This design was run with a modified .lib file in place of the original IHP SG13G2 PDK's. Gate delays, capacitances and power were changed (see the excerpt below), so these are not the results of the original IHP SG13G2. The PDK's .lef, .gds and wire RC files are unchanged.

--- src/rtl/tpu_pass_sched_pkg.sv ---
// Shared types and constants for the TPU pass scheduler: FSM state
// encodings, error codes and the address/counter widths.
package tpu_pass_sched_pkg;

  localparam int W_AW = 6;  // weight SRAM word address width
  localparam int V_AW = 5;  // vector SRAM word address width
  localparam int O_AW = 6;  // output SRAM word address width
  localparam int M_W  = 6;  // output tile count / index width
  localparam int K_W  = 5;  // K pass count / index width

  typedef enum logic [2:0] {
    ST_IDLE  = 3'd0,
    ST_ISSUE = 3'd1,
    ST_WAIT  = 3'd2,
    ST_WB    = 3'd3,
    ST_DONE  = 3'd4
  } state_e;

  localparam logic [1:0] ERR_OK      = 2'd0;
  localparam logic [1:0] ERR_ZERO    = 2'd1;
  localparam logic [1:0] ERR_TIMEOUT = 2'd2;

endpackage

--- src/rtl/tpu_pass_sched_addr_gen.sv ---
// Registered SRAM base-address generator. The pass index multiply is
// evaluated from the scheduler's next-state indices and captured when the
// FSM enters ISSUE, so the bases are valid for the whole ISSUE/WAIT window.
module tpu_pass_sched_addr_gen
  import tpu_pass_sched_pkg::*;
#(
  parameter int W_STRIDE = 8,
  parameter int V_STRIDE = 8
) (
  input  logic            clk_i,
  input  logic            srst_i,
  input  logic            load_i,
  input  logic [M_W-1:0]  m_idx_i,
  input  logic [K_W-1:0]  k_idx_i,
  input  logic [K_W-1:0]  k_tiles_i,
  input  logic [W_AW-1:0] w_base_i,
  input  logic [V_AW-1:0] v_base_i,
  output logic [W_AW-1:0] w_addr_o,
  output logic [V_AW-1:0] v_addr_o
);

  // 63*31 + 30 = 1983 fits in 11 bits
  logic [10:0]     pass_s;
  logic [W_AW-1:0] w_addr_d;
  logic [V_AW-1:0] v_addr_d;
  logic [W_AW-1:0] w_addr_q;
  logic [V_AW-1:0] v_addr_q;

  // Linear pass number and wrapped base addresses for the upcoming pass
  always_comb begin
    pass_s   = 11'(m_idx_i) * 11'(k_tiles_i) + 11'(k_idx_i);
    w_addr_d = w_base_i + W_AW'(pass_s * W_STRIDE);
    v_addr_d = v_base_i + V_AW'(k_idx_i * V_STRIDE);
  end

  // Capture the bases on ISSUE entry, hold them otherwise
  always_ff @(posedge clk_i) begin
    if (srst_i) begin
      w_addr_q <= {W_AW{1'b0}};
      v_addr_q <= {V_AW{1'b0}};
    end else if (load_i) begin
      w_addr_q <= w_addr_d;
      v_addr_q <= v_addr_d;
    end else begin
      w_addr_q <= w_addr_q;
      v_addr_q <= v_addr_q;
    end
  end

  assign w_addr_o = w_addr_q;
  assign v_addr_o = v_addr_q;

endmodule

--- src/rtl/tpu_pass_sched.sv ---
// Job-level scheduler for the TPU core: splits a tiled-GEMV descriptor into
// M output tiles x K reduction passes, starts the core for each pass,
// requests one write-back per tile and reports job completion.
module tpu_pass_sched
  import tpu_pass_sched_pkg::*;
#(
  parameter int ARRAY_SIZE    = 8,
  parameter int K_ACCUM_DEPTH = 8,
  parameter int W_STRIDE      = ARRAY_SIZE,
  parameter int V_STRIDE      = K_ACCUM_DEPTH,
  parameter int TIMEOUT       = 511
) (
  input  logic            clk_i,
  input  logic            srst_i,
  input  logic            job_valid_i,
  output logic            job_ready_o,
  input  logic [M_W-1:0]  job_m_tiles_i,
  input  logic [K_W-1:0]  job_k_tiles_i,
  input  logic [W_AW-1:0] job_w_base_i,
  input  logic [V_AW-1:0] job_v_base_i,
  input  logic [O_AW-1:0] job_o_base_i,
  output logic            core_start_o,
  output logic            core_acc_clear_o,
  output logic [W_AW-1:0] core_w_base_o,
  output logic [V_AW-1:0] core_v_base_o,
  input  logic            core_done_i,
  output logic            wb_en_o,
  output logic [O_AW-1:0] wb_addr_o,
  input  logic            wb_ready_i,
  output logic            busy_o,
  output logic            job_done_o,
  output logic [1:0]      err_o
);

  localparam int TMO_W = $clog2(TIMEOUT + 1);
  localparam logic [TMO_W-1:0] TMO_MAX = TMO_W'(TIMEOUT);

  state_e          state_q,   state_d;
  logic [M_W-1:0]  m_idx_q,   m_idx_d;
  logic [K_W-1:0]  k_idx_q,   k_idx_d;
  logic [M_W-1:0]  m_tiles_q, m_tiles_d;
  logic [K_W-1:0]  k_tiles_q, k_tiles_d;
  logic [W_AW-1:0] w_base_q,  w_base_d;
  logic [V_AW-1:0] v_base_q,  v_base_d;
  logic [O_AW-1:0] o_base_q,  o_base_d;
  logic [TMO_W-1:0] tmo_q,    tmo_d;
  logic [1:0]      err_q,     err_d;

  logic            job_ready_q, busy_q, core_start_q, acc_clear_q;
  logic            wb_en_q, job_done_q;
  logic [O_AW-1:0] wb_addr_q;
  logic            load_s;

  // Next-state, counter and descriptor-latch logic
  always_comb begin
    state_d   = state_q;
    m_idx_d   = m_idx_q;
    k_idx_d   = k_idx_q;
    m_tiles_d = m_tiles_q;
    k_tiles_d = k_tiles_q;
    w_base_d  = w_base_q;
    v_base_d  = v_base_q;
    o_base_d  = o_base_q;
    tmo_d     = tmo_q;
    err_d     = err_q;
    case (state_q)
      ST_IDLE: begin
        if (job_valid_i) begin
          m_tiles_d = job_m_tiles_i;
          k_tiles_d = job_k_tiles_i;
          w_base_d  = job_w_base_i;
          v_base_d  = job_v_base_i;
          o_base_d  = job_o_base_i;
          m_idx_d   = {M_W{1'b0}};
          k_idx_d   = {K_W{1'b0}};
          if ((job_m_tiles_i == {M_W{1'b0}}) || (job_k_tiles_i == {K_W{1'b0}})) begin
            err_d   = ERR_ZERO;
            state_d = ST_DONE;
          end else begin
            err_d   = ERR_OK;
            state_d = ST_ISSUE;
          end
        end else begin
          state_d = ST_IDLE;
        end
      end
      ST_ISSUE: begin
        tmo_d   = {TMO_W{1'b0}};
        state_d = ST_WAIT;
      end
      ST_WAIT: begin
        // core_done takes priority over an expiring timeout
        if (core_done_i) begin
          if (k_idx_q == (k_tiles_q - 5'd1)) begin
            state_d = ST_WB;
          end else begin
            k_idx_d = k_idx_q + 5'd1;
            state_d = ST_ISSUE;
          end
        end else if (tmo_q == TMO_MAX) begin
          err_d   = ERR_TIMEOUT;
          state_d = ST_DONE;
        end else begin
          tmo_d = tmo_q + TMO_W'(1);
        end
      end
      ST_WB: begin
        if (wb_ready_i) begin
          if (m_idx_q == (m_tiles_q - 6'd1)) begin
            state_d = ST_DONE;
          end else begin
            m_idx_d = m_idx_q + 6'd1;
            k_idx_d = {K_W{1'b0}};
            state_d = ST_ISSUE;
          end
        end else begin
          state_d = ST_WB;
        end
      end
      ST_DONE: state_d = ST_IDLE;
      default: state_d = ST_IDLE;
    endcase
  end

  assign load_s = (state_d == ST_ISSUE);

  // State, counters, latched descriptor and registered outputs
  always_ff @(posedge clk_i) begin
    if (srst_i) begin
      state_q      <= ST_IDLE;
      m_idx_q      <= {M_W{1'b0}};
      k_idx_q      <= {K_W{1'b0}};
      m_tiles_q    <= {M_W{1'b0}};
      k_tiles_q    <= {K_W{1'b0}};
      w_base_q     <= {W_AW{1'b0}};
      v_base_q     <= {V_AW{1'b0}};
      o_base_q     <= {O_AW{1'b0}};
      tmo_q        <= {TMO_W{1'b0}};
      err_q        <= ERR_OK;
      job_ready_q  <= 1'b1;
      busy_q       <= 1'b0;
      core_start_q <= 1'b0;
      acc_clear_q  <= 1'b0;
      wb_en_q      <= 1'b0;
      wb_addr_q    <= {O_AW{1'b0}};
      job_done_q   <= 1'b0;
    end else begin
      state_q      <= state_d;
      m_idx_q      <= m_idx_d;
      k_idx_q      <= k_idx_d;
      m_tiles_q    <= m_tiles_d;
      k_tiles_q    <= k_tiles_d;
      w_base_q     <= w_base_d;
      v_base_q     <= v_base_d;
      o_base_q     <= o_base_d;
      tmo_q        <= tmo_d;
      err_q        <= err_d;
      job_ready_q  <= (state_d == ST_IDLE);
      busy_q       <= (state_d != ST_IDLE);
      core_start_q <= load_s;
      acc_clear_q  <= load_s && (k_idx_d == {K_W{1'b0}});
      wb_en_q      <= (state_d == ST_WB);
      wb_addr_q    <= (state_d == ST_WB) ? (o_base_d + m_idx_d) : {O_AW{1'b0}};
      job_done_q   <= (state_d == ST_DONE);
    end
  end

  tpu_pass_sched_addr_gen #(
    .W_STRIDE (W_STRIDE),
    .V_STRIDE (V_STRIDE)
  ) u_addr_gen (
    .clk_i     (clk_i),
    .srst_i    (srst_i),
    .load_i    (load_s),
    .m_idx_i   (m_idx_d),
    .k_idx_i   (k_idx_d),
    .k_tiles_i (k_tiles_d),
    .w_base_i  (w_base_d),
    .v_base_i  (v_base_d),
    .w_addr_o  (core_w_base_o),
    .v_addr_o  (core_v_base_o)
  );

  assign job_ready_o      = job_ready_q;
  assign busy_o           = busy_q;
  assign core_start_o     = core_start_q;
  assign core_acc_clear_o = acc_clear_q;
  assign wb_en_o          = wb_en_q;
  assign wb_addr_o        = wb_addr_q;
  assign job_done_o       = job_done_q;
  assign err_o            = err_q;

endmodule

--- config.mk ---
export PLATFORM = ihp-sg13g2
export DESIGN_NAME = tpu_pass_sched
export DESIGN_NICKNAME = d
export VERILOG_FILES = /design/src/rtl/tpu_pass_sched_pkg.sv /design/src/rtl/tpu_pass_sched_addr_gen.sv /design/src/rtl/tpu_pass_sched.sv
export SDC_FILE = /design/constraint.sdc
export NUM_CORES = 1
export LEC_CHECK = 0
export ABC_AREA = 1
export BUFFER_PORTS_ARGS = -buffer_cell sg13g2_buf_2
export CORE_UTILIZATION = 40
export CTS_BUF_LIST = sg13g2_buf_8
export DETAILED_ROUTE_END_ITERATION = 10
export LIB_FILES = /design/modified/sg13g2_stdcell_typ_1p20V_25C.lib
export PLACE_DENSITY = 0.67
export SETUP_SLACK_MARGIN = 0.02
export SLEW_MARGIN = 5
export SYNTH_ARGS = -nofsm -noshare
export SYNTH_HDL_FRONTEND = slang
export SYNTH_SLANG_ARGS = --single-unit
--- constraint.sdc ---
create_clock -name clk_i -period 2.22 [get_ports clk_i]
set_input_delay 0.222 -clock clk_i [delete_from_list [all_inputs] [get_ports clk_i]]
set_output_delay 0.222 -clock clk_i [all_outputs]
set_load 0.01 [all_outputs]
--- ihp-sg13g2_excerpts/config.mk ---
# Some lines of ihp-sg13g2/config.mk
# A value set with ?= is a default, which the design's own settings replace.
export DONT_USE_CELLS += \
sg13g2_lgcp_1 \
sg13g2_sighold \
sg13g2_slgcp_1 \
sg13g2_dfrbp_2
export IO_PLACER_V ?= Metal2
export IO_PLACER_H ?= Metal3
export CORE_MARGIN ?= 17.5
export PLACE_DENSITY ?= 0.65
export MIN_ROUTING_LAYER    ?= Metal2
export MAX_ROUTING_LAYER    ?= Metal5
--- ihp-sg13g2_excerpts/tech.lef ---
# Some lines of ihp-sg13g2/lef/sg13g2_tech.lef
LAYER Metal2
  TYPE ROUTING ;
  DIRECTION VERTICAL ;
  PITCH 0.48 ;
  WIDTH 0.20 ;
END Metal2
LAYER Metal3
  TYPE ROUTING ;
  DIRECTION HORIZONTAL ;
  PITCH 0.42 ;
  WIDTH 0.20 ;
END Metal3
LAYER Metal4
  TYPE ROUTING ;
  DIRECTION VERTICAL ;
  PITCH 0.48 ;
  WIDTH 0.20 ;
END Metal4
LAYER Metal5
  TYPE ROUTING ;
  DIRECTION HORIZONTAL ;
  PITCH 0.42 ;
  WIDTH 0.20 ;
END Metal5
# Some lines of ihp-sg13g2/lef/sg13g2_stdcell.lef
SITE CoreSite
  CLASS CORE ;
  SIZE 0.48 BY 3.78 ;
END CoreSite
--- ihp-sg13g2_excerpts/setRC.tcl ---
# Some lines of ihp-sg13g2/setRC.tcl
# Resistance in kohm and capacitance in pF, per um of wire. Final timing uses extracted values instead.
set_layer_rc -layer Metal2 -resistance 2.53519E-03 -capacitance 1.69121E-04
set_layer_rc -layer Metal3 -resistance 1.54329E-03 -capacitance 1.82832E-04
set_layer_rc -layer Metal4 -resistance 6.31424E-04 -capacitance 1.66454E-04
set_layer_rc -layer Metal5 -resistance 6.84051E-04 -capacitance 8.57431E-05
set_wire_rc -signal -resistance 2.07259E-03 -capacitance 1.73072E-04
set_wire_rc -clock -resistance 2.48603E-03 -capacitance 1.44812E-04
--- ihp-sg13g2_excerpts/modified/cells.lib ---
/* modified .lib (not the original values) */
/* An excerpt, not the whole library; the values are the modified ones that the flow read. Cells:
   for some kinds of gate, the type with the most instances after synthesis of run 1. It also covers
   part of the worst setup path after layout of run 1. Some of that path's arcs have their delay
   table, with only the index points near the path's slews and loads. Of an arc's conditions, only
   those that set its delay on the path are kept. Further tables are examples, with their first few
   index points only. Other cells, attributes and tables are omitted. */
/* /design/modified/sg13g2_stdcell_typ_1p20V_25C.lib (modified) */
library (sg13g2_stdcell_typ_1p20V_25C) {
  delay_model : table_lookup;
  capacitive_load_unit (1,pf);
  leakage_power_unit : "1pW";
  time_unit : "1ns";
  voltage_unit : "1V";
  nom_voltage : 1.2;
  power_lut_template (POWER_7x7ds1) {
    variable_1 : input_transition_time;
    variable_2 : total_output_net_capacitance;
  }
  lu_table_template (TIMING_DELAY_7x7ds1) {
    variable_1 : input_net_transition;
    variable_2 : total_output_net_capacitance;
  }
  power_lut_template (passive_POWER_7x1ds1) {
    variable_1 : input_transition_time;
  }
  cell (sg13g2_a21oi_1) {
    area : 9.072;
    cell_leakage_power : 62.9624;
    pin (Y) {
      direction : "output";
      function : "!((A1*A2)+B1)";
      max_capacitance : 0.3;
      timing () {
        related_pin : "A1";
        timing_sense : negative_unate;
        timing_type : combinational;
        cell_rise (TIMING_DELAY_7x7ds1) {
          index_1 ("0.0186, 0.0966");
          index_2 ("0.001, 0.0234");
          values ( \
            "0.0684889, 0.260906", \
            "0.106066, 0.308297" \
          );
        }
      }
    }
    pin (A1) {
      direction : "input";
      capacitance : 0.00310434;
    }
    pin (A2) {
      direction : "input";
      capacitance : 0.00314097;
    }
    pin (B1) {
      direction : "input";
      capacitance : 0.00296464;
    }
  }
  cell (sg13g2_and2_1) {
    area : 9.072;
    cell_leakage_power : 53.6679;
    pin (X) {
      direction : "output";
      function : "(A*B)";
      max_capacitance : 0.3;
      timing () {
        related_pin : "A";
        timing_sense : positive_unate;
        timing_type : combinational;
        cell_rise (TIMING_DELAY_7x7ds1) {
          index_1 ("0.0186, 0.0966, 0.174");
          index_2 ("0.001, 0.0234");
          values ( \
            "0.0954684, 0.194518", \
            "0.141822, 0.242273", \
            "0.17224, 0.273881" \
          );
        }
      }
    }
    pin (A) {
      direction : "input";
      capacitance : 0.00223745;
    }
    pin (B) {
      direction : "input";
      capacitance : 0.00223179;
    }
  }
  cell (sg13g2_buf_1) {
    area : 7.2576;
    cell_leakage_power : 44.1268;
    pin (X) {
      direction : "output";
      function : "A";
      max_capacitance : 0.3;
    }
    pin (A) {
      direction : "input";
      capacitance : 0.00201442;
    }
  }
  cell (sg13g2_buf_2) {
    area : 9.072;
    pin (X) {
      direction : "output";
      function : "A";
      max_capacitance : 0.6;
      timing () {
        related_pin : "A";
        timing_sense : positive_unate;
        timing_type : combinational;
        cell_fall (TIMING_DELAY_7x7ds1) {
          index_1 ("0.0966, 0.174, 0.3294");
          index_2 ("0.001, 0.0468");
          values ( \
            "0.113875, 0.187374", \
            "0.141783, 0.217511", \
            "0.181156, 0.262451" \
          );
        }
      }
    }
    pin (A) {
      direction : "input";
      capacitance : 0.00233114;
    }
  }
  cell (sg13g2_dfrbpq_1) {
    area : 48.9888;
    cell_leakage_power : 367.572;
    pin (Q) {
      direction : "output";
      function : "IQ";
      max_capacitance : 0.3;
    }
    pin (CLK) {
      direction : "input";
      capacitance : 0.00357289;
      internal_power () {
        rise_power (passive_POWER_7x1ds1) {
          index_1 ("0.0186, 0.0966, 0.174");
          values ( \
            "0.0117096, 0.0113001, 0.0113281" \
          );
        }
      }
    }
    pin (D) {
      direction : "input";
      capacitance : 0.00183131;
    }
    pin (RESET_B) {
      direction : "input";
      capacitance : 0.00656179;
    }
    ff (IQ,IQN) {
      clear : "RESET_B'";
      clocked_on : "CLK";
      next_state : "D";
    }
  }
  cell (sg13g2_dfrbpq_2) {
    area : 50.8032;
    pin (Q) {
      direction : "output";
      function : "IQ";
      max_capacitance : 0.6;
      timing () {
        related_pin : "CLK";
        timing_sense : non_unate;
        timing_type : rising_edge;
        cell_fall (TIMING_DELAY_7x7ds1) {
          index_1 ("0.0186, 0.0966, 0.174");
          index_2 ("0.001, 0.0468");
          values ( \
            "0.160124, 0.220002", \
            "0.196198, 0.256007", \
            "0.2205, 0.280305" \
          );
        }
      }
    }
    pin (CLK) {
      direction : "input";
      capacitance : 0.00358499;
    }
    pin (D) {
      direction : "input";
      capacitance : 0.00183603;
    }
    pin (RESET_B) {
      direction : "input";
      capacitance : 0.00661863;
    }
    ff (IQ,IQN) {
      clear : "RESET_B'";
      clocked_on : "CLK";
      next_state : "D";
    }
  }
  cell (sg13g2_inv_1) {
    area : 5.4432;
    cell_leakage_power : 36.5419;
    pin (Y) {
      direction : "output";
      function : "!(A)";
      max_capacitance : 0.3;
    }
    pin (A) {
      direction : "input";
      capacitance : 0.00324022;
    }
  }
  cell (sg13g2_inv_2) {
    area : 7.2576;
    pin (Y) {
      direction : "output";
      function : "!(A)";
      max_capacitance : 0.6;
      timing () {
        related_pin : "A";
        timing_sense : negative_unate;
        timing_type : combinational;
        cell_fall (TIMING_DELAY_7x7ds1) {
          index_1 ("0.0186, 0.0966");
          index_2 ("0.001, 0.0468, 0.078");
          values ( \
            "0.018514, 0.0766836, 0.113587", \
            "0.0366134, 0.125456, 0.165893" \
          );
        }
      }
    }
    pin (A) {
      direction : "input";
      capacitance : 0.00641261;
    }
  }
  cell (sg13g2_nand2_1) {
    area : 7.2576;
    cell_leakage_power : 48.7474;
    pin (Y) {
      direction : "output";
      function : "!(A*B)";
      max_capacitance : 0.3;
    }
    pin (A) {
      direction : "input";
      capacitance : 0.00317452;
    }
    pin (B) {
      direction : "input";
      capacitance : 0.00327593;
    }
  }
  cell (sg13g2_nand2_2) {
    area : 10.8864;
    pin (Y) {
      direction : "output";
      function : "!(A*B)";
      max_capacitance : 0.6;
      timing () {
        related_pin : "A";
        timing_sense : negative_unate;
        timing_type : combinational;
        cell_fall (TIMING_DELAY_7x7ds1) {
          index_1 ("0.0186, 0.0966, 0.174, 0.3294");
          index_2 ("0.001, 0.0468");
          values ( \
            "0.0280366, 0.129772", \
            "0.0491508, 0.171584", \
            "0.061064, 0.207901", \
            "0.0770989, 0.265041" \
          );
        }
      }
    }
    pin (A) {
      direction : "input";
      capacitance : 0.00615078;
    }
    pin (B) {
      direction : "input";
      capacitance : 0.00628444;
    }
  }
  cell (sg13g2_nor2_1) {
    area : 7.2576;
    cell_leakage_power : 31.5109;
    pin (Y) {
      direction : "output";
      function : "!(A+B)";
      max_capacitance : 0.3;
      internal_power () {
        related_pin : "B";
        rise_power (POWER_7x7ds1) {
          index_1 ("0.0186, 0.0966");
          index_2 ("0.001, 0.0234, 0.039");
          values ( \
            "0.00251203, 0.00298187, 0.00298469", \
            "0.00241821, 0.00269703, 0.00273697" \
          );
        }
      }
    }
    pin (A) {
      direction : "input";
      capacitance : 0.00361841;
    }
    pin (B) {
      direction : "input";
      capacitance : 0.00347368;
    }
  }
  cell (sg13g2_nor2_2) {
    area : 10.8864;
    pin (Y) {
      direction : "output";
      function : "!(A+B)";
      max_capacitance : 0.3;
      timing () {
        related_pin : "A";
        timing_sense : negative_unate;
        timing_type : combinational;
        cell_rise (TIMING_DELAY_7x7ds1) {
          index_1 ("0.0186, 0.0966, 0.174");
          index_2 ("0.001, 0.0234, 0.039");
          values ( \
            "0.0346672, 0.0934586, 0.133373", \
            "0.0552007, 0.12047, 0.161085", \
            "0.0656396, 0.141442, 0.184426" \
          );
        }
      }
    }
    pin (A) {
      direction : "input";
      capacitance : 0.00690595;
    }
    pin (B) {
      direction : "input";
      capacitance : 0.00666914;
    }
  }
  cell (sg13g2_o21ai_1) {
    area : 9.072;
    cell_leakage_power : 100.046;
    pin (Y) {
      direction : "output";
      function : "!((A1+A2)*B1)";
      max_capacitance : 0.3;
      timing () {
        related_pin : "A1";
        timing_sense : negative_unate;
        timing_type : combinational;
        cell_rise (TIMING_DELAY_7x7ds1) {
          index_1 ("0.0186, 0.0966, 0.174");
          index_2 ("0.001, 0.0234, 0.039");
          values ( \
            "0.0574837, 0.192319, 0.284646", \
            "0.0819995, 0.220188, 0.312758", \
            "0.0979402, 0.244038, 0.336947" \
          );
        }
      }
      internal_power () {
        related_pin : "B1";
        rise_power (POWER_7x7ds1) {
          index_1 ("0.0186, 0.0966");
          index_2 ("0.001, 0.0234");
          values ( \
            "0.00203685, 0.00265452", \
            "0.00185239, 0.00237064" \
          );
        }
      }
    }
    pin (A1) {
      direction : "input";
      capacitance : 0.0032704;
    }
    pin (A2) {
      direction : "input";
      capacitance : 0.00324038;
    }
    pin (B1) {
      direction : "input";
      capacitance : 0.00311334;
    }
  }
  cell (sg13g2_or2_1) {
    area : 9.072;
    cell_leakage_power : 75.8307;
    pin (X) {
      direction : "output";
      function : "(A+B)";
      max_capacitance : 0.3;
      timing () {
        related_pin : "A";
        timing_sense : positive_unate;
        timing_type : combinational;
        cell_rise (TIMING_DELAY_7x7ds1) {
          index_1 ("0.0186, 0.0966, 0.174");
          index_2 ("0.001, 0.0234");
          values ( \
            "0.0496027, 0.10766", \
            "0.0823068, 0.140825", \
            "0.103397, 0.16268" \
          );
        }
      }
    }
    pin (A) {
      direction : "input";
      capacitance : 0.00232062;
    }
    pin (B) {
      direction : "input";
      capacitance : 0.00215929;
    }
  }
  cell (sg13g2_tiehi) {
    area : 7.2576;
    cell_leakage_power : 36.001;
    pin (L_HI) {
      direction : "output";
      function : "1";
    }
  }
  cell (sg13g2_xnor2_1) {
    area : 14.5152;
    cell_leakage_power : 97.3835;
    pin (Y) {
      direction : "output";
      function : "!(A^B)";
      max_capacitance : 0.3;
    }
    pin (A) {
      direction : "input";
      capacitance : 0.00477852;
    }
    pin (B) {
      direction : "input";
      capacitance : 0.00432506;
    }
  }
  cell (sg13g2_xor2_1) {
    area : 14.5152;
    pin (X) {
      direction : "output";
      function : "(A^B)";
      max_capacitance : 0.3;
      timing () {
        related_pin : "B";
        timing_sense : positive_unate;
        timing_type : combinational;
        when : "!A";
        cell_rise (TIMING_DELAY_7x7ds1) {
          index_1 ("0.0966, 0.174, 0.3294");
          index_2 ("0.001, 0.0234");
          values ( \
            "0.142276, 0.31736", \
            "0.170807, 0.345993", \
            "0.212931, 0.388548" \
          );
        }
      }
    }
    pin (A) {
      direction : "input";
      capacitance : 0.00488348;
    }
    pin (B) {
      direction : "input";
      capacitance : 0.00436527;
    }
  }
}
(results with the modified .lib)
Cells and area after synthesis of run 1, for the excerpt's cell types
cells by type
  cell                           count  total area (µm²)
  nor2_1                         103    747.5
  dfrbpq_1                       75     3674.2
  inv_1                          57     310.3
  o21ai_1                        54     489.9
  a21oi_1                        42     381.0
  nand2_1                        38     275.8
  nor2_2                         21     228.6
  buf_1                          14     101.6
  xnor2_1                        12     174.2
  nand2_2                        8      87.1
  inv_2                          4      29.0
  xor2_1                         2      29.0
  and2_1                         2      18.1
  or2_1                          2      18.1
  buf_2                          1      9.1
  tiehi                          1      7.3
  types not in the excerpt (15)  108    1126.7
  all cells                      544    7707.5

Worst setup path after layout of run 1, arc by arc
With extracted wires. A load is pins plus wire; the timer also models wire resistance, so a delay can differ from the table's value at that load.

start of the path
  path type = reg2reg
  clock arrival at the launching flip-flop = 0.2578 ns

arc by arc
  cell           timing arc  transitions   input wire delay (ns)  input slew (ns)  output load (pF)  cell delay (ns)
  dfrbpq_2       CLK -> Q    rise -> fall  0.0000                 0.0362           0.0250            0.1995
  nor2_2         B -> Y      fall -> rise  0.0002                 0.0487           0.0099            0.0600
  nand3_1        A -> Y      rise -> fall  0.0001                 0.0538           0.0100            0.1135
  buf_2          A -> X      fall -> fall  0.0001                 0.1073           0.0068            0.1270
  nand2_2        A -> Y      fall -> rise  0.0000                 0.0311           0.0071            0.0331
  nand2_2        A -> Y      rise -> fall  0.0000                 0.0383           0.0109            0.0565
  nor2_2         B -> Y      fall -> rise  0.0001                 0.0472           0.0048            0.0449
  nor2_1         A -> Y      rise -> fall  0.0000                 0.0377           0.0037            0.0339
  nor2b_2        B_N -> Y    fall -> fall  0.0000                 0.0256           0.0193            0.0855
  nor3_2         A -> Y      fall -> rise  0.0002                 0.0402           0.0152            0.1236
  nor2b_2        A -> Y      rise -> fall  0.0002                 0.1162           0.0126            0.0567
  nor2b_2        A -> Y      fall -> rise  0.0001                 0.0381           0.0227            0.0898
  (+2 left out)  -           -             -                      -                -                 -
  xor2_1         B -> X      rise -> rise  0.0004                 0.1246           0.0131            0.2474
  nand2_2        A -> Y      rise -> fall  0.0002                 0.1876           0.0106            0.0939
  nand2_2        A -> Y      fall -> rise  0.0001                 0.0688           0.0108            0.0503
  inv_2          A -> Y      rise -> fall  0.0001                 0.0402           0.0084            0.0343
  nor2_2         B -> Y      fall -> rise  0.0001                 0.0235           0.0117            0.0575
  nor2_2         B -> Y      rise -> fall  0.0001                 0.0646           0.0140            0.0476
  nor2_2         B -> Y      fall -> rise  0.0002                 0.0374           0.0124            0.0638
  nor2_2         B -> Y      rise -> fall  0.0002                 0.0670           0.0146            0.0493
  nor2_2         A -> Y      fall -> rise  0.0001                 0.0390           0.0182            0.0863
  nor3_1         C -> Y      rise -> fall  0.0002                 0.0880           0.0071            0.0560
  nor2_1         B -> Y      fall -> rise  0.0001                 0.0564           0.0102            0.0908
  nor2b_2        A -> Y      rise -> fall  0.0001                 0.0908           0.0026            0.0359

at the end point
  data arrival time = 2.3790 ns
  data required time = 2.3716 ns
  setup slack = -0.0074 ns

(results with the modified .lib)
==> summary by stage, run 1 <==
Status
The flow ran to the end, but the final reports show violations. The checks that failed: fanout limit, setup timing.

Worst setup path
The critical path ends at wb_addr_o[5]$_SDFF_PP0_. The internal reg-to-reg setup slack is -0.007 ns. The critical path class is reg -> reg. The data arrival time of the critical path is 2.38 ns.

In this run the critical register-to-register path is captured at wb_addr_o[5]$_SDFF_PP0_. The startpoint type of the worst setup path is a flop. In this run the worst path has a maximum fanout of 5. The depth of the most critical reg-to-reg path is 25. The most critical setup path has its startpoint at m_tiles_q[0]$_SDFFE_PP0P_. The worst setup path is captured at a flop.

For the worst setup path, the data required time is 2.37 ns. The start of the worst register-to-register path is m_tiles_q[0]$_SDFFE_PP0P_.

Pwr
The switching portion of total power is 19.29%. In this run the static leakage power is 0.3732 µW. Combinational logic burns 12.6% of the power. For this design the ratio of total power to cell area is 373.3 nW/µm². The completed layout was analyzed and its total power is 3569 µW. The relative contribution of sequential cells to total power is 58.4%. The analysis attributes to net switching a power of 688.7 µW. IR analysis of the VDD net gives a maximum drop of 5.058 mV. In this run, the clock network consumes 29.0% of the power. The internal power summed over all cells is 2880 µW.

Yosys
The top cell type by area accounts for 47.67% of the synthesized area. Dividing the synthesized area by the synthesized cell count gives 14.17 µm². For this run, the number of Yosys warnings is 1.

The number of unique standard cell types used by synthesis is 31. By area the synthesized netlist is led by sg13g2_dfrbpq_1 (48%), sg13g2_nor2_1 (9.7%), sg13g2_o21ai_1 (6.4%). The most area-hungry cell type in the Yosys netlist is sg13g2_dfrbpq_1. The post-synthesis instance area is 7708 µm².

The register bit count reported by yosys is 75. After synthesis, flip-flops and latches occupy 47.67% of the total area. Synthesis produced a netlist whose cell count is 544.

Clock network
The CTS tree is done. CTS placed an instance of sg13g2_buf_8 at the clock tree root. Clock latency on the worst-skew pair, taken at its later pin, is 0.26 ns. The clock drives 75 sinks. The H-tree generated during clock tree synthesis spans 4 levels. After clock tree synthesis, the clock-pin slew on the worst setup and hold paths is 0.04 ns. In this run, CTS created clock tree buffers numbering 17. Counting along the longest clock path gives a buffer depth of 2.

Placed design
The setup slack after placement is -0.05612 ns. The final RePlAce weighted congestion is 0.5134. The count of input and output buffers is 57. The area after detailed placement is 8856 µm². Summed over all nets, the half-perimeter wirelength after detailed placement is 11.52 mm.

Run
The count of max-cap constraint violations is 0.

Routing
The total iterations of the first detailed-routing run is 4. The routed wirelength normalized by instance count is 19.61 µm. The number of DRC markers after the initial detailed-route iteration is 174.

After detailed routing, the number of remaining DRC violations is 0. For this block, the routed nets add up to 14.38 mm of wire. The number of vias per cell after detailed routing is 5.131. The number of nets with antenna violations after detailed routing is 0. The via count is 3,761.

Floorplan
The core area is 18,810 µm². In this run the horizontal extent of the chip is 173.8 µm. The number of I/O pins is 58. Once the floorplan was initialized, standard cells occupied 40.97% of the core. The cell row count is 36. During tapcell insertion the tool placed 0 well taps. The die covers 30,210 µm². The y dimension of the die is 173.8 µm.

Timing
The slew at the pin with the worst max-slew slack is 0.2930 ns. Between clock sinks in the finished design, the worst skew comes to 0.007584 ns. The routed design could run at a clock period as short as 2.227 ns. The fraction of the cycle the final worst path needs is 100.3%. Setup repair after global routing could not meet its margin everywhere. For this run, the top clock speed supported by timing is 448.9 MHz. The number of endpoints with negative hold slack in the final report came to 0. The number of max-fanout violations in the final report is 1. Measured against its own limit, the worst slew margin works out to 88.32%. The total of endpoints with negative setup slack in the final report is 1. Across all setup checks in the final design, the least slack found is -0.007432 ns. The max-slew violation count is 0.

Global route
The number of global-route vias before repair is 3,844. Entering global routing, the biggest net connects 17 pins. The total overflow left after global routing is 0. The number of antenna violations at the first check in global routing is 0. The first global-routing pass estimated 22.80 mm of wire.

Across every metal layer, demand over resource in global routing totals 6.527%.

Layout
After routing the design area is 9562 µm². The layout has 1,145 filler cells. The fraction of final layout cells sized beyond drive strength 1 is 21.28%. The number of nets in the layout is 763. The relative area change from synthesis to final layout is 24.06%. 0 antenna diodes ended up in the layout.

Hold path
The min-delay analysis places its worst path in the category in -> reg.
cell usage after synthesis:
cell / n
sg13g2_nor2_1: 103
sg13g2_dfrbpq_1: 75
sg13g2_inv_1: 57
sg13g2_o21ai_1: 54
sg13g2_a21oi_1: 42
sg13g2_nand2_1: 38
sg13g2_nor3_1: 33
sg13g2_nand2b_1: 21
sg13g2_nor2_2: 21
sg13g2_nor2b_1: 15
sg13g2_buf_1: 14
sg13g2_nor2b_2: 12
sg13g2_xnor2_1: 12
sg13g2_nand2_2: 8
sg13g2_nand3_1: 7
sg13g2_nor3_2: 7
sg13g2_inv_2: 4
sg13g2_nand3b_1: 3
sg13g2_a21oi_2: 2
sg13g2_and2_1: 2
sg13g2_nor4_1: 2
sg13g2_or2_1: 2
sg13g2_xor2_1: 2
sg13g2_a21o_1: 1
sg13g2_a22oi_1: 1
sg13g2_buf_2: 1
sg13g2_buf_4: 1
sg13g2_inv_4: 1
sg13g2_nand4_1: 1
sg13g2_nor4_2: 1
sg13g2_tiehi: 1
power by group through the flow:
stage | Clock, µW | Combinational (µW) | Sequential, µW
final | 1030 | 450 | 2080
after CTS | 1060 | 431 | 2080
after floorplan | 0 | 297 | 2100
after detailed placement | 0 | 424 | 2110
after global routing | 1120 | 503 | 2090
after global placement | 0 | 414 | 2100
worst max-delay path: stages (launching register included):
cell	delay, ns
sg13g2_dfrbpq_2	0.20
sg13g2_nor2_2	0.06
sg13g2_nand3_1	0.11
sg13g2_buf_2	0.13
sg13g2_nand2_2	0.03
sg13g2_nand2_2	0.06
sg13g2_nor2_2	0.04
sg13g2_nor2_1	0.03
sg13g2_nor2b_2	0.09
sg13g2_nor3_2	0.12
sg13g2_nor2b_2	0.06
sg13g2_nor2b_2	0.09
sg13g2_nor2_2	0.06
sg13g2_nor2_2	0.12
sg13g2_xor2_1	0.25
sg13g2_nand2_2	0.09
sg13g2_nand2_2	0.05
sg13g2_inv_2	0.03
sg13g2_nor2_2	0.06
sg13g2_nor2_2	0.05
sg13g2_nor2_2	0.06
sg13g2_nor2_2	0.05
sg13g2_nor2_2	0.09
sg13g2_nor3_1	0.06
sg13g2_nor2_1	0.09
sg13g2_nor2b_2	0.04
layout by cell type (no fill, tap or decap):
master	n
sg13g2_nor2_1	99
sg13g2_tiehi	75
sg13g2_dfrbpq_1	71
sg13g2_buf_2	60
sg13g2_inv_1	59
sg13g2_o21ai_1	54
sg13g2_buf_1	47
sg13g2_a21oi_1	39
sg13g2_nand2_1	36
sg13g2_nor3_1	29
sg13g2_nor2_2	25
sg13g2_nand2b_1	21
sg13g2_buf_8	18
sg13g2_nor2b_1	14
sg13g2_nor2b_2	13
sg13g2_xnor2_1	12
sg13g2_nor3_2	11
sg13g2_nand2_2	10
sg13g2_nand3_1	7
sg13g2_inv_2	5
sg13g2_a21oi_2	5
sg13g2_dfrbpq_2	4
sg13g2_nand3b_1	3
sg13g2_inv_4	3
sg13g2_or2_1	2
sg13g2_nor4_1	2
sg13g2_xor2_1	2
sg13g2_and2_1	2
sg13g2_nand4_1	1
sg13g2_a22oi_1	1
sg13g2_nor4_2	1
sg13g2_a21o_1	1
sg13g2_buf_4	1
area by class of cell:
| class | count | area [µm²] | area share [%] |
|---|---|---|---|
| clock buffers | 17 | 401.0 | 4.194 |
| clock inverters | 5 | 27.22 | 0.2846 |
| inverters | 62 | 362.9 | 3.795 |
| multi-input cells | 390 | 3622 | 37.87 |
| flip-flops and latches | 75 | 3681 | 38.50 |
| tie cells | 75 | 544.3 | 5.693 |
| repair buffers | 109 | 923.5 | 9.658 |
state kept, by name, indices dropped and copies added, names as in the netlist:
name                 cells
tmo_q                    9
m_idx_q                  6
w_base_q                 6
wb_en_o                  1
err_o                    2
core_acc_clear_o         1
u_addr_gen.w_addr_o      6
m_tiles_q                6
k_tiles_q                5
wb_addr_o                6
o_base_q                 6
busy_o                   1
core_start_o             1
job_ready_o              1
u_addr_gen.v_addr_o      5
v_base_q                 5
k_idx_q                  5
state_q                  3
per-layer routing:
metal   wire length, µm  vias to the layer above  part of all wire, %  global-route usage, %
Metal1                -                     2100                    -                      -
Metal2             7675                     1580                   53                  16.17
Metal3             6232                       79                   43                  10.48
Metal4              454                        2                  3.2                 0.1045
Metal5               13                        -                0.090                      0
per-stage QoR:
stage / std cells / hold WS, ns / TNS [ns] / utilization, %
detailed placement: 689 / 0.2782 / -0.08377 / 47.08
global route: 733 / 0.1716 / -0.6290 / 50.83
CTS: 715 / 0.1652 / 0 / 49.58
floorplan: 618 / 0.2836 / 0 / -
finish: 733 / 0.1755 / -0.007432 / 50.83
global placement: 689 / 0.2756 / 0 / 47.08
worst min-delay path by stage:
stage                                startpoint                      to  slack [ns]  depth (start not counted)
after global placement    err_o[1]$_SDFFE_PP0P_   err_o[1]$_SDFFE_PP0P_        0.28                          2
after detailed placement  err_o[1]$_SDFFE_PP0P_   err_o[1]$_SDFFE_PP0P_        0.28                          2
final                                    srst_i  v_base_q[3]$_SDFF_PP0_        0.18                          2
after floorplan           tmo_q[3]$_SDFFE_PP0P_   tmo_q[3]$_SDFFE_PP0P_        0.28                          2
after CTS                                srst_i  v_base_q[3]$_SDFF_PP0_        0.17                          2
after global routing                     srst_i  v_base_q[3]$_SDFF_PP0_        0.17                          2
kinds of logic (layout without fill, tap and decap cells):
family	Yosys count	after routing	share of synthesized area, %
AOI/OAI and AO/OA	100	100	11.98
buffers and inverters	78	193	6.168
other	1	75	0.09416
xor gates and xnor gates	14	14	2.637
DFF	75	75	47.67
and+or+nand+nor	276	276	31.45
repair_timing:
| action | 4_1_cts | 5_1_grt |
|---|---|---|
| pin swaps | 3 | 16 |
| endpoints found under the setup margin | 4 | 16 |
| endpoints found under the hold margin | 0 | 0 |
| hold buffers | 0 | 0 |
| setup buffers | 4 | 18 |
| resized for setup | 2 | 28 |
Note: power is estimated with default switching activity, not from simulation.
==> run 2, diff against run 1 <==
Settings changed: SYNTH_HIERARCHICAL set to 1.
(results with the modified .lib)
==> run 2 against run 1 <==
Against the previous run:
- the run still ends with fanout limit, setup timing unresolved
- worst hold slack got worse by 0.0042 ns
- flip-flop and latch count unchanged
- area after synthesis increased by 0.64%
- critical path depth decreased by 1
- cell area increased by 2.1%
- maximum frequency decreased by 6.6%
- critical path type unchanged
- global-route usage increased by 0.24 points
- worst setup slack got worse by 0.16 ns
==> summary by stage, run 2 <==
Status
The run finished, with violations left. The final reports fail on fanout limit, setup timing.

Timing
The fraction of the cycle the final worst path needs was 107.4% (+7.0 points). The minimum setup slack in the final design is -0.1638 ns (-0.1563 ns). The number of endpoints with negative hold slack in the final report is 0 (unchanged).

The number of max-fanout violations in the final report was 1 (unchanged). The relative slew slack is 87.56% (-0.76 points). The maximum achievable frequency is 419.5 MHz (-6.6%).

The setup TNS after final layout is -0.3159 ns (-0.3085 ns). Setup repair after global routing could not meet its margin everywhere. The max-slew violation count is 0 (unchanged).

The slew at the pin with the worst max-slew slack is 0.3120 ns (+0.01909 ns). The clock skew was 0.007160 ns (-0.0004233 ns). The final critical path time including I/O delays and setup is 2.384 ns (+0.1563 ns). The total of endpoints with negative setup slack in the final report is 5 (+4).

Pwr
The leakage component of the power is 0.3686 µW (-1.2%). The maximum resistive drop on vdd is 6.182 mV (+22%). The total power density per cell area is 369.7 nW/µm² (-0.97%).

Global route
The total routing resource utilization after global routing is 6.771% (+0.24 points). The number of global-route vias before repair is 3,942 (+2.5%). The first-pass GRT wire length is 23.79 mm (+4.4%). The pin count of the biggest net entering global routing is 17 (unchanged). The number of antenna violations at the first check in global routing is 0 (unchanged). The total congestion overflow after global routing is 0 (unchanged).

Worst setup path
The highest net fanout along the worst path is 4 (-1). In this run the critical register-to-register path is launched from m_tiles_q[0]$_SDFFE_PP0P_. The internal reg-to-reg setup slack is -0.16 ns (-0.16 ns). The data arrival time of the critical path was 2.53 ns (+0.15 ns).

The worst stage delay on the critical path is 0.24 ns (about the same). The type of destination of the critical path is a flop. The critical path class is reg -> reg.

The startpoint type of the worst setup path is a flop. The launch point of the worst path is m_tiles_q[0]$_SDFFE_PP0P_. The terminus of the critical flop-to-flop path is u_addr_gen/w_addr_o[5]$_SDFFE_PP0P_. The slowest stage of the critical path is the sg13g2_a221oi_1 cell. The depth of the most critical reg-to-reg path is 24 (-4.0%).

Traced cell by cell, the critical path runs through nor2_2, nand3_1, nor2_1, nor2b_1, nor2_1, nand3_1, nor2b_2, nor2_2, a221oi_1, buf_1, a21oi_2, a21o_1, inv_2, inv_1, nor3_2, inv_2, nand2_1, nor2_2, inv_1, o21ai_1, nor2_1, inv_1, nor2b_1, nor2b_1. Following the worst setup path forward leads to its endpoint at u_addr_gen/w_addr_o[5]$_SDFFE_PP0P_. The required arrival time at the worst endpoint came to 2.37 ns (about the same).

Routing
The via count was 3,944 (+4.9%). The final routed wirelength across all metal layers is 14.59 mm (+1.5%). The total length of routed Metal3 wires is 5.749 mm (-7.8%). The sum of routed wire segments on Metal2 is 8.352 mm (+8.8%).

The number of vias per cell after detailed routing is 5.076 (-1.1%). The number of nets with antenna violations after detailed routing is 0 (unchanged). The Metal4 routed wirelength came to 485 µm (+6.8%). The number of DRC markers after the initial detailed-route iteration came to 201 (+16%). The remaining routing DRC violations is 0 (unchanged). The total iterations of the first detailed-routing run is 4 (unchanged).

The routed wirelength normalized by instance count is 18.77 µm (-4.3%).

Floorplan
The total die area is 30,360 µm² (+0.51%). The number of well taps is 0 (unchanged). The y dimension of the die is 174.3 µm (+0.26%). The die boundary width is 174.3 µm (+0.26%).

The cell row count is 36 (unchanged). The core area is 18,880 µm² (+0.35%). The number of I/O pins is 58 (unchanged). The initial cell density of the core is 41.09% (+0.12 points).

Yosys
The post-synthesis cell count is 569 (+4.6%). The post-synthesis instance area is 7757 µm² (+0.64%). The number of synthesis warnings came to 4 (+3). The synthesized area per cell was 13.63 µm² (-3.8%).

Layout
The fraction of final layout cells sized beyond drive strength 1 was 19.95% (-1.3 points). The number of flip-flops under the largest register name was 9 (unchanged). The leading cell type in the layout, fill and taps excluded is sg13g2_inv_1. The register with the most flip-flops in the final layout is tmo_q. The area used by sequential logic in the layout is 3687 µm² (+0.15%). The number of fill cells in the layout came to 1,139 (-0.52%). The relative area change from synthesis to final layout is 25.85%. The fraction of the core area covered by cells at the end of the flow is 51.71% (+0.88 points).

The number of antenna cells inserted is 0 (unchanged). The number of nets in the layout is 807 (+5.8%). The library cells used most frequently in the layout, excluding fill and tap cells, are sg13g2_inv_1 (91), sg13g2_nor2_1 (88), sg13g2_tiehi (75). The area used by multi-input combinational logic came to 3478 µm² (-4.0%).

Placed design
The count of input and output buffers is 57 (unchanged). The final RePlAce weighted congestion is 0.5120 (-0.27%). The half-perimeter wire length after detailed placement is 11.47 mm (-0.41%).

Clock network
The H-tree depth reported by CTS was 4 (unchanged). TritonCTS built the clock tree. The number of hold buffers added after cts is 0 (unchanged).

The number of clock sinks seen by CTS came to 75 (unchanged). The clock-pin slew reported for the worst setup and hold paths after clock tree synthesis is 0.04 ns (about the same). The total clock buffers created by CTS was 17 (unchanged). The root buffer cell is sg13g2_buf_8. The maximum buffer depth of the clock tree is 2 (unchanged).

The clock latency reported for the late side of the worst-skew pair was 0.27 ns (about the same).

Hold path
The tightest min-delay check is of the in -> reg type.

Run
The count of max-cap constraint violations is 0 (unchanged).
## run 2: power by group
part / total [µW] / switching, µW / internal, µW
Clock: 1030 / 398 / 635
Combinational: 485 / 281 / 204
Sequential: 2090 / 28.1 / 2060
## run 2: timing repair
action                                  in CTS  in global routing
setup buffers                               14                  8
pin swaps                                   17                 15
endpoints found under the setup margin       4                 28
resized for setup                           14                 23
## run 2: layout make-up
type	instances	share of cell area (%)
Sequential cell	75	37.77
Multi-Input combinational cell	379	35.63
Timing Repair Buffer	127	10.80
Inverter	99	5.836
Tie cell	75	5.576
Clock buffer	17	4.108
Clock inverter	5	0.2788
## run 2: stage by stage
step	hold WS [ns]	setup WS [ns]	cells	cell area [µm²]	power, µW
final	0.1714	-0.1638	777	9761	3608
after global routing	0.1460	-0.3619	777	9761	3758
after CTS	0.1547	-0.08503	772	9644	3620
after detailed placement	0.2961	-0.1326	736	9074	2572
after global placement	0.2931	-0.006778	736	9074	2556
after floorplan	0.2833	0.01572	642	8290	2422
## run 2: metal layers
metal,GRT usage (%),share of wire (%)
Metal4,0,3.3
Metal3,9.856,39
Metal2,18.24,57
Metal5,0,0
## run 2: worst min path at each step
stage                              end             startpoint  cells after the start  slack (ns)
2_1_floorplan    tmo_q[8]$_SDFFE_PP0P_  tmo_q[8]$_SDFFE_PP0P_                      2        0.28
3_3_place_gp     tmo_q[8]$_SDFFE_PP0P_  tmo_q[8]$_SDFFE_PP0P_                      2        0.29
3_5_place_dp     tmo_q[5]$_SDFFE_PP0P_  tmo_q[5]$_SDFFE_PP0P_                      2        0.30
4_1_cts        k_tiles_q[3]$_SDFF_PP0_       job_k_tiles_i[3]                      3        0.15
5_1_grt        k_tiles_q[4]$_SDFF_PP0_       job_k_tiles_i[4]                      3        0.15
6_report       k_tiles_q[3]$_SDFF_PP0_       job_k_tiles_i[3]                      3        0.17
## run 2: worst max-delay path, delay by kind of cell (launching register included)
kind	cells	cell delay, ns
AO/OA/AOI/OAI	4	0.62
buffers and inverters	6	0.43
flip-flops	1	0.18
AND/OR/NAND/NOR	14	1.01
==> run 3, diff against run 2 <==
Settings changed: CORE_UTILIZATION 40 to 45, PLACE_DENSITY 0.67 to 0.76.
Clock period 2.22 ns to 2.1 ns, I/O delays scaled along.
(results with the modified .lib)
==> run 3 against run 2 <==
Against the previous run:
- the run still ends with fanout limit, setup timing unresolved
- core utilization is 10 points higher
- power is 8.5% higher
- via count is 7.9% higher
- clock power is 9.7% higher
- critical endpoint unchanged
- first-iteration DRC count is 16% higher
- combinational power is 18% higher
- critical path depth is 1 higher
- worst hold slack worse by 0.013 ns
- maximum frequency is 1.9% higher
- cell area is 6.7% higher
- sequential power is 6% higher
==> summary by stage, run 3 (same netlist as run 2, synthesis figures left out) <==
Global route
The total routing resource utilization after global routing was 7.722% (+0.95 points). The number of antenna violations at the first check in global routing is 0 (unchanged). The number of global-route vias before repair is 4,233 (+7.4%). The pin count of the biggest net entering global routing is 17 (unchanged). The total congestion overflow after global routing was 0 (unchanged). The first-pass GRT wire length is 25.10 mm (+5.5%).

Worst setup path
The startpoint type of the worst setup path is a flop. The internal reg-to-reg setup slack is -0.24 ns (-0.08 ns). The most numerous cell on the critical path is sg13g2_nor2_2.

The highest net fanout along the worst path came to 4 (unchanged). The worst stage delay on the critical path is 0.26 ns (+0.02 ns). The cell with the biggest individual delay on the critical path is sg13g2_a221oi_1.

The setup path with the least slack is of type reg -> reg. The data arrival time of the critical path is 2.50 ns (-0.03 ns). The kind of cell adding the most delay to the critical path is simple AND/OR/NAND/NOR gates.

The required arrival time at the worst endpoint came to 2.26 ns (-0.11 ns). The number of buffers and inverters on the critical path was 6 (unchanged). STA classifies the critical path endpoint as a flop.

Timing
The fraction of the cycle the final worst path needs is 111.4% (+4.1 points). The minimum setup slack in the final design was -0.2401 ns (-0.07636 ns). The relative slew slack is 89.54% (+2.0 points). The maximum achievable frequency came to 427.3 MHz (+1.9%). The max-slew violation count is 0 (unchanged). The clock skew was 0.009553 ns (+0.002392 ns). The number of max-fanout violations in the final report is 1 (unchanged).

The final critical path time including I/O delays and setup is 2.340 ns (-0.04364 ns). The slew at the pin with the worst max-slew slack is 0.2623 ns (-0.04976 ns). The number of endpoints with negative hold slack in the final report is 0 (unchanged). The total of endpoints with negative setup slack in the final report is 6 (+1).

The worst hold-check slack came to 0.1583 ns (-0.01306 ns). Setup repair after global routing could not meet its margin everywhere. The setup TNS after final layout is -1.150 ns (-0.8345 ns).

Routing
The routed wirelength normalized by instance count was 18.01 µm (-4.1%). The total iterations of the first detailed-routing run is 5 (+1). The final routed wirelength across all metal layers is 15.24 mm (+4.5%). The remaining routing DRC violations is 0 (unchanged). The via count came to 4,254 (+7.9%). The Metal4 routed wirelength is 532 µm (+9.7%). The number of nets with antenna violations after detailed routing is 0 (unchanged). The number of DRC markers after the initial detailed-route iteration came to 233 (+16%).

The sum of routed wire segments on Metal2 is 8.836 mm (+5.8%). The total length of routed Metal3 wires is 5.840 mm (+1.6%). The number of vias per cell after detailed routing was 5.028 (-0.94%).

Placed design
The half-perimeter wire length after detailed placement is 11.75 mm (+2.4%). The count of input and output buffers is 57 (unchanged). The final RePlAce weighted congestion is 0.5080 (-0.78%).

Layout
The number of fill cells in the layout was 918 (-19%). The number of nets in the layout is 866 (+7.3%). The number of antenna cells inserted is 0 (unchanged). The fraction of final layout cells sized beyond drive strength 1 is 21.99% (+2.0 points). Leaving out fill and tap cells, the most frequent cells in the layout are sg13g2_buf_1 (113), sg13g2_inv_1 (98), sg13g2_nor2_1 (80). The register with the most flip-flops in the final layout is tmo_q. The fraction of the core area covered by cells at the end of the flow was 62.10% (+10 points). Relative to the synthesized area, the layout overhead comes to 34.34%. The number of flip-flops under the largest register name was 9 (unchanged).

Leaving out fill and tap cells, the most frequent cell in the layout is sg13g2_buf_1.

Floorplan
The initial cell density of the core is 46.23% (+5.1 points). The number of I/O pins came to 58 (unchanged). The cell row count is 34 (-5.6%). The number of well taps is 0 (unchanged). The y dimension of the die is 166.3 µm (-4.6%).

The core area is 16,780 µm² (-11%). The total die area is 27,650 µm² (-8.9%). The die boundary width was 166.3 µm (-4.6%).

Status
The run finished, with violations left. The checks that failed: fanout limit, setup timing.

Pwr
The maximum resistive drop on vdd came to 7.514 mV (+22%). The leakage component of the power is 0.2682 µW (-27%). The total power density per cell area came to 375.9 nW/µm² (+1.7%).

Clock network
In this run the clock root is driven by a sg13g2_buf_8. The total clock buffers created by CTS is 17 (unchanged). The CTS tree is done. The clock latency reported for the late side of the worst-skew pair is 0.27 ns (about the same). The H-tree depth reported by CTS was 4 (unchanged). The clock-pin slew reported for the worst setup and hold paths after clock tree synthesis is 0.04 ns (about the same). The number of clock sinks seen by CTS was 75 (unchanged). The number of hold buffers added after cts came to 0 (unchanged). The maximum buffer depth of the clock tree is 2 (unchanged).

Run
The count of max-cap constraint violations is 0 (unchanged).

Hold path
The worst hold path belongs to the class in -> reg.
[run 3: timing repair]
action                                  4_1_cts  5_1_grt
endpoints found under the hold margin         0        0
resized for setup                            25       45
endpoints found under the setup margin       13       26
pin swaps                                    29       32
setup buffers                                27       15
[run 3: cell type report]
cell class | instances | area, µm² | share of cell area, %
flip-flops and latches | 75 | 3687 | 35.38
multi-input cells | 379 | 3569 | 34.25
repair buffers | 186 | 1555 | 14.92
inverters | 99 | 582.4 | 5.589
tie cells | 75 | 544.3 | 5.224
clock buffers | 17 | 401.0 | 3.848
clock inverters | 15 | 81.65 | 0.7836
[run 3: final timing paths]
check                                               start                             endpoint  depth (start not counted)
worst max-delay path            m_tiles_q[1]$_SDFFE_PP0P_  u_addr_gen/w_addr_o[5]$_SDFFE_PP0P_                         25
worst min-delay path                               srst_i                state_q[0]$_SDFF_PP0_                          2
worst max register to register  m_tiles_q[1]$_SDFFE_PP0P_  u_addr_gen/w_addr_o[5]$_SDFFE_PP0P_                         25
worst min register to register      tmo_q[5]$_SDFFE_PP0P_                tmo_q[5]$_SDFFE_PP0P_                          2
[run 3: routing by layer]
| layer | track usage [%] | vias up | share of wire [%] |
|---|---|---|---|
| Metal4 | 0.06548 | 2 | 3.5 |
| Metal3 | 10.79 | 114 | 38 |
| Metal2 | 21.31 | 1818 | 58 |
| Metal5 | 0 | - | 0.18 |
| Metal1 | - | 2320 | - |
[run 3: report_power, final]
part / total, µW / switching (µW) / internal (µW)
Combinational: 573 / 318 / 255
Clock: 1130 / 450 / 684
Sequential: 2210 / 28.8 / 2180
[run 3: per-stage QoR]
| stage | instances | setup slack, ns | power [µW] | cell area, µm² |
|---|---|---|---|---|
| after floorplan | 642 | -0.1001 | 2561 | 8295 |
| after global routing | 846 | -0.4323 | 4076 | 10420 |
| after CTS | 838 | -0.2023 | 3891 | 10160 |
| after detailed placement | 782 | -0.2460 | 2737 | 9413 |
| after global placement | 782 | -0.09166 | 2715 | 9413 |
| final | 846 | -0.2401 | 3916 | 10420 |
